## src/rtl/circuito1_bist_ctrl.sv

```systemverilog
// circuito1_bist_ctrl: built-in self-test sequencer for the three-input block Circuito1.
// It steps {a,b,c} through 000..111 and holds each vector for SETTLE_CYCLES+1 cycles.
// out_1 is sampled on the last cycle of each vector, and the captured truth table is
// compared against EXPECTED.
// Optional build macro: CIRCUITO1_BIST_STOP_ON_FAIL_EN makes the first mismatch end the sweep.
module circuito1_bist_ctrl #(
    parameter logic [7:0]  EXPECTED      = 8'hE8,
    parameter int unsigned SETTLE_CYCLES = 1
) (
    input  logic       clk,
    input  logic       rst,
    input  logic       start,
    output logic       a,
    output logic       b,
    output logic       c,
    input  logic       out_1,
    output logic       busy,
    output logic       done,
    output logic       pass,
    output logic [2:0] fail_vec,
    output logic [7:0] captured
);

    localparam logic [7:0] SettleMax = 8'(SETTLE_CYCLES);

    typedef enum logic [1:0] {
        StIdle,
        StRun,
        StDone
    } state_e;

    state_e     state_q, state_d;
    logic [2:0] idx_q, idx_d;          // current vector index, driven straight onto {a,b,c}
    logic [7:0] cnt_q, cnt_d;          // settle counter within the current vector
    logic       busy_q, busy_d;
    logic       done_q, done_d;
    logic       pass_q, pass_d;
    logic [2:0] fail_vec_q, fail_vec_d;
    logic [7:0] captured_q, captured_d;
    logic       mism_q, mism_d;        // sticky: a mismatch has already been recorded

    logic       sample_mism;
    logic       last_sample;

    // Next-state and result update for the sweep sequencer
    always_comb begin
        state_d     = state_q;
        idx_d       = idx_q;
        cnt_d       = cnt_q;
        busy_d      = busy_q;
        done_d      = done_q;
        pass_d      = pass_q;
        fail_vec_d  = fail_vec_q;
        captured_d  = captured_q;
        mism_d      = mism_q;
        sample_mism = (out_1 != EXPECTED[idx_q]);
        last_sample = (idx_q == 3'd7);
`ifdef CIRCUITO1_BIST_STOP_ON_FAIL_EN
        // The first mismatch also terminates the sweep on its sample edge.
        last_sample = last_sample || (sample_mism && !mism_q);
`endif

        unique case (state_q)
            StIdle, StDone: begin
                if (start) begin
                    state_d    = StRun;
                    idx_d      = 3'd0;
                    cnt_d      = 8'd0;
                    busy_d     = 1'b1;
                    done_d     = 1'b0;
                    pass_d     = 1'b0;
                    fail_vec_d = 3'd0;
                    captured_d = 8'h00;
                    mism_d     = 1'b0;
                end
            end
            StRun: begin
                if (cnt_q != SettleMax) begin
                    cnt_d = cnt_q + 8'd1;
                end else begin
                    // Sample edge: capture, record the first mismatch, advance or finish.
                    captured_d[idx_q] = out_1;
                    cnt_d             = 8'd0;
                    if (sample_mism && !mism_q) begin
                        fail_vec_d = idx_q;
                        mism_d     = 1'b1;
                    end
                    if (last_sample) begin
                        // Vector stays on {a,b,c} so DONE shows the last applied one.
                        state_d = StDone;
                        busy_d  = 1'b0;
                        done_d  = 1'b1;
                        pass_d  = !(mism_q || sample_mism);
                    end else begin
                        idx_d = idx_q + 3'd1;
                    end
                end
            end
            default: begin
                state_d = StIdle;
            end
        endcase
    end

    // State registers, cleared immediately by the asynchronous reset
    always_ff @(posedge clk or posedge rst) begin
        if (rst) begin
            state_q    <= StIdle;
            idx_q      <= 3'd0;
            cnt_q      <= 8'd0;
            busy_q     <= 1'b0;
            done_q     <= 1'b0;
            pass_q     <= 1'b0;
            fail_vec_q <= 3'd0;
            captured_q <= 8'h00;
            mism_q     <= 1'b0;
        end else begin
            state_q    <= state_d;
            idx_q      <= idx_d;
            cnt_q      <= cnt_d;
            busy_q     <= busy_d;
            done_q     <= done_d;
            pass_q     <= pass_d;
            fail_vec_q <= fail_vec_d;
            captured_q <= captured_d;
            mism_q     <= mism_d;
        end
    end

    // Registered outputs
    always_comb begin
        a        = idx_q[2];
        b        = idx_q[1];
        c        = idx_q[0];
        busy     = busy_q;
        done     = done_q;
        pass     = pass_q;
        fail_vec = fail_vec_q;
        captured = captured_q;
    end

endmodule

```

## config.mk

```make
export PLATFORM = asap7
export DESIGN_NAME = circuito1_bist_ctrl
export DESIGN_NICKNAME = d
export VERILOG_FILES = /design/src/rtl/circuito1_bist_ctrl.sv
export SDC_FILE = /design/constraint.sdc
export NUM_CORES = 1
export LEC_CHECK = 0
export BUFFER_PORTS_ARGS = -buffer_cell BUFx4_ASAP7_75t_R
export CAP_MARGIN = 10
export CELL_PAD_IN_SITES_DETAIL_PLACEMENT = 2
export CELL_PAD_IN_SITES_GLOBAL_PLACEMENT = 2
export CORE_ASPECT_RATIO = 0.75
export CORE_MARGIN = 2.5
export CORE_UTILIZATION = 39
export CORNER = BC
export CTS_CLUSTER_SIZE = 28
export DETAILED_ROUTE_END_ITERATION = 12
export GPL_TIMING_DRIVEN = 0
export PLACE_DENSITY_LB_ADDON = 0.1
export SLEW_MARGIN = 10
export SYNTH_ARGS = -nofsm -noshare
export SYNTH_HDL_FRONTEND = slang
export SYNTH_SLANG_ARGS = --single-unit
```

## constraint.sdc

```tcl
# times in ps, capacitances in fF
create_clock -name clk -period 220 [get_ports clk]
set_clock_uncertainty 20 [all_clocks]
set_input_delay 33 -clock clk [delete_from_list [all_inputs] [get_ports clk]]
set_output_delay 33 -clock clk [all_outputs]
set_load 2 [all_outputs]
```

==> flow_summary_export.csv, run 1 <==
group,metric,value,unit
setup_path,crit_path_top_delay_cell,"DFFASRHQNx1",
outcome,status,"finished, final reports clean",
sta,finalHoldViolCount,0,
setup_path,cp_max_fo,10,
sta,maxSlewHeadroom,0.459,
sta,fmax,4750,MHz
global_routing,grt_pass1_vias,1815,
hold_path,min_delay_path_depth,3,
logic_synthesis,yosysTopAreaCellShare,0.425,
drt,drt-initial-drc-count,60,
sta,fin_crit_sh,0.958,
drt,wirelength,608,um
layout,final_common_cell,"INVx1",
hold_path,hold_start,"out_1",
setup_path,crit_path_max_incr_delay,45,ps
setup_path,start_kind,"register",
clocking,clock_latency,40,ps
layout,diodes,0,
logic_synthesis,yosysUniqueCellTypes,35,
drt,wl_m4,47,um
setup_path,rr_startpoint,"cnt_q[5]",
floorplanning,io_pins,21,
global_routing,grt_pass1_wl,957,um
global_routing,gr-total-overflow,0,
drt,drt_first_pass_iters,4,
floorplanning,fp-row-count,24,
clocking,cts_root_buffer,"BUFx2",
placement,dp_hpwl,469,um
hold_path,hold_end,"captured[7]",
floorplanning,fp.dieW,14.2,um
pwr,peakVddDrop,0.00337,V
setup_path,required,167,ps
drt,m2Wirelength,244,um
placement,place_area,29.5,um^2
floorplanning,core-area,59.5,um^2
setup_path,reg2reg_depth,6,
placement,portBuffers,19,
placement,place_ws,5.47,ps
layout,drive_above_1_share,0.302,
flow_run,maxCapViolCount,0,
logic_synthesis,synth_seq_area_share,0.425,
global_routing,grtUsageTotal,0.0438,
clocking,cts.path.max_buffers,2,
logic_synthesis,yosysWarnings,1,
clocking,clk_pin_slew,38,ps
sta,tns,0,ps
sta,final.min_clock_period,211,ps
pwr,power_density,7220,nW/um^2
clocking,htreeDepth,1,
logic_synthesis,yosys.area.top_type,"DFFASRHQNx1",
sta,setup_viol,0,
clocking,cts_buffers,3,
setup_path,endpoint_kind,"primary output",
logic_synthesis,synth_seq_cells,28,
logic_synthesis,syn_area_per_cell,0.137,um^2
sta,hold_ws,5.40,ps
setup_path,crit_arrival,158,ps
clocking,cts_resized,0,
drt,ant_nets,0,
drt,num_vias,1844,
setup_path,worstSetupPathType,"register to primary output",
pwr,leakage,18.8,nW
layout,final_nets,240,
drt,drcViolationCount,0,
logic_synthesis,synthCells,182,
clocking,tritoncts,"built",
hold_path,holdCritPathClass,"primary input to register",
floorplanning,fp.dieH,11.9,um
layout,instances_no_fill,283,
sta,timing.final.ws_setup,9.28,ps
placement,dp_cells,276,
layout,fin_area,30.0,um^2
layout,layout_common_cells,"30 x INVx1, 28 x DFFASRHQNx1, 28 x TIEHIx1",
floorplanning,start_util,0.420,
clocking,clock_sinks,28,
global_routing,grt_start_max_net_pins,29,
logic_synthesis,syn-cell-area,25.0,um^2
layout,syn_to_final_growth,20.2,%
setup_path,worst_r2r_endpoint,"idx_q[2]",
floorplanning,dieArea,170,um^2
drt,wl_m3,304,um
drt,viasPerCell,6.52,
logic_synthesis,synth_area_leaders,"DFFASRHQNx1 43%, AO21x1 5.6%, AND2x2 5.3%",
setup_path,r2r_slack,10,ps
setup_path,crit_start,"idx_q[0]",
placement,place.gp.congestion,0.538,
sta,tightestPinTransition,173,ps
sta,rsz0062_at_grt,"no",
sta,maxSlewViolCount,0,
setup_path,cp_cell_sequence,"BUFx3, INVx1, BUFx4",
drt,routedWlPerCell,2.15,um
-- power by group --
| part | internal (mW) | switching, mW |
|---|---|---|
| clock network | 0.0216 | 0.0595 |
| logic | 0.00316 | 0.0114 |
| registers | 0.121 | 0 |
| total | 0.146 | 0.0709 |
-- timing repair --
item | CTS | global route
endpoints found under the setup margin | 1 | 0
hold endpoints to repair | 4 | 0
setup buffers | 1 | 0
hold buffers | 2 | 0
-- synthesized netlist by cell type --
library cell and instances:
AND2x2 15, AND3x1 13, AND4x1 10, AND5x1 3, AO21x1 16, AO21x2 6, AO221x1 1, AO32x1 4
AOI211x1 1, AOI21x1 3, BUFx12f 1, BUFx16f 1, BUFx2 5, BUFx3 2, BUFx4f 2, BUFx6f 1
DFFASRHQNx1 28, INVx1 30, MAJx2 1, NAND2x1 4, NAND3x1 7, NOR2x1 5, NOR3x1 1, OA211x2 1
OA21x2 5, OA22x2 1, OAI21x1 4, OAI22x1 1, OR2x2 2, OR2x4 1, OR3x1 3, OR4x1 1
OR5x1 1, TIEHIx1 1, XNOR2x2 1
-- cells by family after synthesis --
kind of cell,after synthesis,synth area share
adder cells (fa/ha/maj),1,0.00526
AO/OA/AOI/OAI,43,0.182
buffers and inverters,42,0.113
XOR/XNOR,1,0.00643
other,1,0.00175
AND/OR/NAND/NOR,66,0.267
flip-flops,28,0.425
-- layer usage --
layer | GRT usage | part of all wire
M7 | 0 | 0
M6 | 0 | 0
M5 | 0.00633 | 0.020
M4 | 0.0184 | 0.077
M3 | 0.0917 | 0.50
M2 | 0.0941 | 0.40
-- registers in the layout, summed over array words and instances (netlist names), 2 cells and up --
signal and cells:
cnt_q 8, state_q 2, idx_q 3, fail_vec 3
captured 8
-- critical path: cells and delay by family, from the launching register on --
family | cells | cell delay [ps]
buffers and inverters | 3 | 71
flip-flops | 1 | 45
-- per-stage QoR --
stage	power [mW]	util
2_1_floorplan	0.135	-
3_3_place_gp	0.138	0.496
3_5_place_dp	0.139	0.496
4_1_cts	0.220	0.504
5_1_grt	0.224	0.504
6_report	0.217	0.504
-- worst max path at each step --
| stage | endpoint | slack, ps | cells after the start |
|---|---|---|---|
| global route | c | 3 | 3 |
| floorplan | fail_vec[2] | 22 | 5 |
| finish | c | 9 | 3 |
| detailed placement | fail_vec[2] | 5 | 5 |
| CTS | c | 11 | 3 |
| global placement | fail_vec[2] | 9 | 5 |
-- final cells by class --
cell class / count / area (um^2)
repair buffers: 22 / 2.17
tie cells: 28 / 1.22
fillers: 422 / 29.5
clock buffers: 3 / 0.219
clock inverters: 1 / 0.0729
multi-input cells: 111 / 11.5
inverters: 30 / 1.31
well taps: 48 / 1.40
plain buffers: 12 / 1.50
flip-flops and latches: 28 / 10.6
(Power assumes the default switching activity.)
==> run 2, diff against run 1 <==
CTS_CLUSTER_DIAMETER = 20   (was not set)
REMOVE_ABC_BUFFERS = 1   (was not set)
==> flow_summary_export.csv, run 2 (synthesis results as in run 1) <==
group,metric,value,unit
outcome,status,"finished, final reports clean",
pwr,power_switching,0.0700,mW
sta,hold_ws,6.27,ps
pwr,p_int,0.164,mW
placement,portBuffers,20,
setup_path,r2r_slack,4,ps
drt,num_vias,1858,
layout,final_nets,238,
drt,wirelength,592,um
setup_path,endpoint_kind,"register",
setup_path,cp_max_fo,32,
clocking,cts_root_buffer,"BUFx2",
sta,maxSlewHeadroom,0.436,
drt,drt-initial-drc-count,70,
layout,layout_common_cells,"30 x INVx1, 28 x DFFASRHQNx1, 28 x TIEHIx1",
placement,place_ws,-43.5,ps
setup_path,rr_startpoint,"state_q[0]",
pwr,peakVddDrop,0.00293,V
clocking,clock_latency,39,ps
sta,tightestPinTransition,181,ps
clocking,clock_sinks,28,
drt,drt_first_pass_iters,4,
setup_path,worst_r2r_endpoint,"fail_vec[1]",
pwr,seqPwrFrac,0.517,
setup_path,required,227,ps
clocking,cts_buffers,3,
setup_path,cp-endpoint,"fail_vec[1]",
sta,fmax,4640,MHz
pwr,leakage,18.2,nW
sta,final.min_clock_period,216,ps
layout,drive_above_1_share,0.300,
drt,wl_m4,50,um
placement,dp_hpwl,404,um
floorplanning,fp.dieH,11.9,um
drt,drcViolationCount,0,
clocking,tritoncts,"built",
sta,timing.final.ws_setup,4.43,ps
sta,maxSlewViolCount,0,
hold_path,holdCritPathClass,"primary input to register",
drt,top_layer,"M5",
floorplanning,start_util,0.420,
layout,diodes,0,
floorplanning,core-area,59.5,um^2
global_routing,grt_pass1_wl,961,um
drt,routedWlPerCell,2.11,um
placement,place_area,28.1,um^2
sta,rsz0062_at_grt,"no",
flow_run,maxCapViolCount,0,
clocking,cts.path.max_buffers,2,
layout,fin_area,29.7,um^2
setup_path,worstSetupPathType,"register to register",
floorplanning,fp.dieW,14.2,um
setup_path,crit_start,"state_q[0]",
clocking,clk_pin_slew,36,ps
drt,viasPerCell,6.61,
floorplanning,fp-row-count,24,
sta,tns,0,ps
pwr,power_density,7880,nW/um^2
placement,place.gp.congestion,0.527,
global_routing,grtUsageTotal,0.0436,
floorplanning,dieArea,170,um^2
drt,wl_m3,288,um
global_routing,grt_pass1_vias,1859,
sta,finalHoldViolCount,0,
setup_path,crit_arrival,223,ps
sta,setup_viol,0,
setup_path,reg2reg_depth,4,
pwr,pwr-share-clk,0.419,
setup_path,start_kind,"register",
floorplanning,io_pins,21,
drt,ant_nets,0,
pwr,switching_share,0.300,
clocking,htreeDepth,1,
pwr,pwr-share-comb,0.064,
sta,fin_crit_sh,0.980,
layout,syn_to_final_growth,18.8,%
global_routing,grt_start_max_net_pins,33,
layout,final_common_cell,"INVx1",
drt,m2Wirelength,243,um
global_routing,gr-total-overflow,0,
-- run 2: layout make-up --
cell class / instances / area, um^2
fillers: 421 / 29.8
multi-input cells: 112 / 11.7
flip-flops and latches: 28 / 10.6
repair buffers: 31 / 3.03
well taps: 48 / 1.40
inverters: 30 / 1.31
tie cells: 28 / 1.22
clock buffers: 4 / 0.394
-- run 2: how the worst min path moves through the flow --
stage | startpoint | endpoint | cells past startpoint | slack [ps]
final | start | captured[3] | 4 | 6
after global placement | done | done | 1 | 20
after detailed placement | done | done | 1 | 21
after floorplan | out_1 | captured[7] | 1 | 18
after CTS | start | captured[3] | 4 | 5
after global routing | start | captured[3] | 4 | 5
-- run 2: routing by layer --
| metal | GRT usage | up-vias |
|---|---|---|
| M1 | - | 695 |
| M2 | 0.0953 | 1092 |
| M3 | 0.0883 | 60 |
| M4 | 0.0201 | 11 |
| M5 | 0.00682 | 0 |
| M6 | 0 | 0 |
| M7 | 0 | - |
-- run 2: per-stage QoR --
| step | util | power [mW] | instances |
|---|---|---|---|
| 6_report | 0.499 | 0.234 | 281 |
| 5_1_grt | 0.499 | 0.241 | 281 |
| 4_1_cts | 0.496 | 0.235 | 279 |
| 3_5_place_dp | 0.472 | 0.139 | 265 |
| 3_3_place_gp | 0.472 | 0.139 | 265 |
| 2_1_floorplan | - | 0.134 | 197 |
-- run 2: what timing repair did --
item,4_1_cts,5_1_grt
cloned,1,0
hold buffers,2,0
pin swaps,1,0
hold endpoints to repair,3,0
endpoints found under the setup margin,29,3
setup buffers,7,2
resized for setup,3,0
-- run 2: worst max-delay path: stages (launching register included) --
cell and delay [ps]:
DFFASRHQNx1 62, INVx1 29, AND2x4 39, AND5x1 35, AO21x2 13
-- run 2: power by group through the flow --
stage | Sequential (mW) | Clock (mW) | Combinational, mW
after floorplan | 0.125 | 0 | 0.00951
after global placement | 0.125 | 0 | 0.0138
after detailed placement | 0.125 | 0 | 0.0138
after CTS | 0.121 | 0.0997 | 0.0146
after global routing | 0.121 | 0.104 | 0.0159
final | 0.121 | 0.0979 | 0.0148
==> run 3, diff against run 2 <==
CORE_UTILIZATION = 35   (was 39)
clock period = 190 ps   (was 220 ps; I/O delays follow)
==> flow_summary_export.csv, run 3 (synthesis results as in run 1) <==
group,metric,value,unit
global_routing,grt_start_max_net_pins,33,
floorplanning,dieArea,182,um^2
sta,final.min_clock_period,198,ps
placement,dp_hpwl,390,um
setup_path,path_common_cell,"AND4x1",
sta,timing.final.ws_setup,-8.01,ps
sta,maxSlewHeadroom,0.444,
layout,syn_to_final_growth,30.7,%
layout,nFillCells,429,
global_routing,grtUsageTotal,0.0410,
pwr,leakage,22.4,nW
global_routing,grt_pass1_wl,972,um
sta,maxSlewViolCount,0,
hold_path,holdCritPathClass,"primary input to register",
drt,viasPerCell,6.47,
clocking,clock_sinks,28,
floorplanning,io_pins,21,
sta,rsz0062_at_grt,"yes",
setup_path,worstSetupPathType,"register to register",
drt,num_vias,2011,
setup_path,required,199,ps
floorplanning,fp.dieW,14.8,um
drt,ant_nets,0,
drt,drcViolationCount,0,
layout,seq_area,10.6,um^2
clocking,htreeDepth,1,
setup_path,crit_path_max_incr_delay,50,ps
drt,routedWlPerCell,2.07,um
flow_run,maxCapViolCount,0,
layout,drive_above_1_share,0.386,
sta,fin_crit_sh,1.04,
floorplanning,core-area,67.9,um^2
clocking,cts_buffers,3,
clocking,clk_pin_slew,36,ps
clocking,cts_root_buffer,"BUFx2",
floorplanning,fp.dieH,12.3,um
drt,drt-initial-drc-count,57,
floorplanning,fp-row-count,26,
clocking,cts.path.max_buffers,2,
global_routing,gr-total-overflow,0,
sta,fmax,5050,MHz
floorplanning,start_util,0.368,
placement,place.gp.congestion,0.521,
setup_path,crit_buf_inv,1,
layout,diodes,0,
layout,fin_area,32.6,um^2
setup_path,path_delay_family,"simple AND/OR/NAND/NOR gates",
sta,tightestPinTransition,178,ps
layout,multi_input_area,11.9,um^2
setup_path,cp_max_fo,7,
setup_path,start_kind,"register",
drt,wirelength,645,um
layout,layout_common_cells,"28 x INVx1, 28 x DFFASRHQNx1, 28 x TIEHIx1",
outcome,failed_checks,"setup timing",
pwr,peakVddDrop,0.00327,V
drt,drt_first_pass_iters,2,
global_routing,grt_pass1_vias,1868,
clocking,tritoncts,"built",
layout,final_nets,264,
placement,place_area,28.2,um^2
setup_path,cp_cell_sequence,"AND4x1, AND4x2, BUFx6f, AND4x1, AO21x2",
clocking,clock_latency,40,ps
outcome,status,"complete, but fails checks",
layout,post-route-util,0.481,
sta,finalHoldViolCount,0,
sta,setup_viol,19,
placement,portBuffers,20,
setup_path,crit_arrival,207,ps
pwr,power_density,8350,nW/um^2
setup_path,endpoint_kind,"register",
setup_path,crit_path_top_delay_cell,"DFFASRHQNx1",
==> run 3: cell types whose count changed in the layout (fill, tap and decap cells not counted) <==
cell | previous run | this run
BUFx3 | 8 | 27
BUFx6f | 1 | 7
AND2x2 | 14 | 12
INVx1 | 30 | 28
INVx2 | 0 | 2
AND2x4 | 1 | 2
AND2x6 | 0 | 1
AND3x1 | 13 | 12
AND3x2 | 0 | 1
BUFx2 | 5 | 6
NAND2x1 | 4 | 3
NAND2x2 | 0 | 1
==> run 3: worst min-delay path, stage by stage <==
cell	delay, ps
BUFx2	10
BUFx4	22
AO32x1	21
==> run 3: routing by layer <==
layer  share of wire  wire length (um)  global-route usage  vias to the layer above
M4             0.064                41              0.0180                       12
M5             0.014                 9             0.00605                        0
M1                 -                 -                   -                      747
M2              0.42               273              0.0934                     1184
M7                 0                 0                   0                        -
M6                 0                 0                   0                        0
M3              0.50               320              0.0808                       68
==> run 3: layout make-up <==
class	instances	area share
Clock buffer	4	0.0121
Timing Repair Buffer	57	0.173
Sequential cell	28	0.325
Multi-Input combinational cell	112	0.365
Tap cell	52	0.0465
Inverter	30	0.0411
Tie cell	28	0.0375
==> run 3: report_power, final <==
part           switching (mW)  total (mW)  internal [mW]
Clock                  0.0689       0.114         0.0456
Sequential                  0       0.140          0.140
Combinational          0.0136      0.0179        0.00429
==> run 3: through the flow <==
stage                     total power, mW  setup slack [ps]  TNS, ps  hold slack, ps  std cells
after floorplan                     0.155             -51.1     -931            13.1        197
after global placement              0.161             -71.0    -1361            19.6        269
after CTS                           0.274             -7.62    -68.9            1.89        302
after detailed placement            0.161             -75.6    -1424            20.5        269
final                               0.272             -8.01    -92.2            6.47        311
after global routing                0.281             -11.0     -137            3.02        311
==> run 3: what timing repair did <==
| action | in CTS | in global routing |
|---|---|---|
| hold buffers | 2 | 1 |
| hold endpoints to repair | 7 | 1 |
| gates resized for setup | 6 | 4 |
| cloned | 1 | 0 |
| setup buffers | 26 | 8 |
| endpoints found under the setup margin | 31 | 22 |
| pin swaps | 4 | 8 |
==> run 3: worst paths after layout <==
kind,start,endpoint,slack [ps],depth (start not counted)
worst max-delay path,cnt_q[7],captured[4],-8,5
worst min-delay path,out_1,captured[7],6,3
worst max register to register,cnt_q[7],captured[4],-8,5
worst min register to register,done,done,20,1
max in group asynchronous,rst,captured[1],107,2
min in group asynchronous,rst,cnt_q[5],13,2
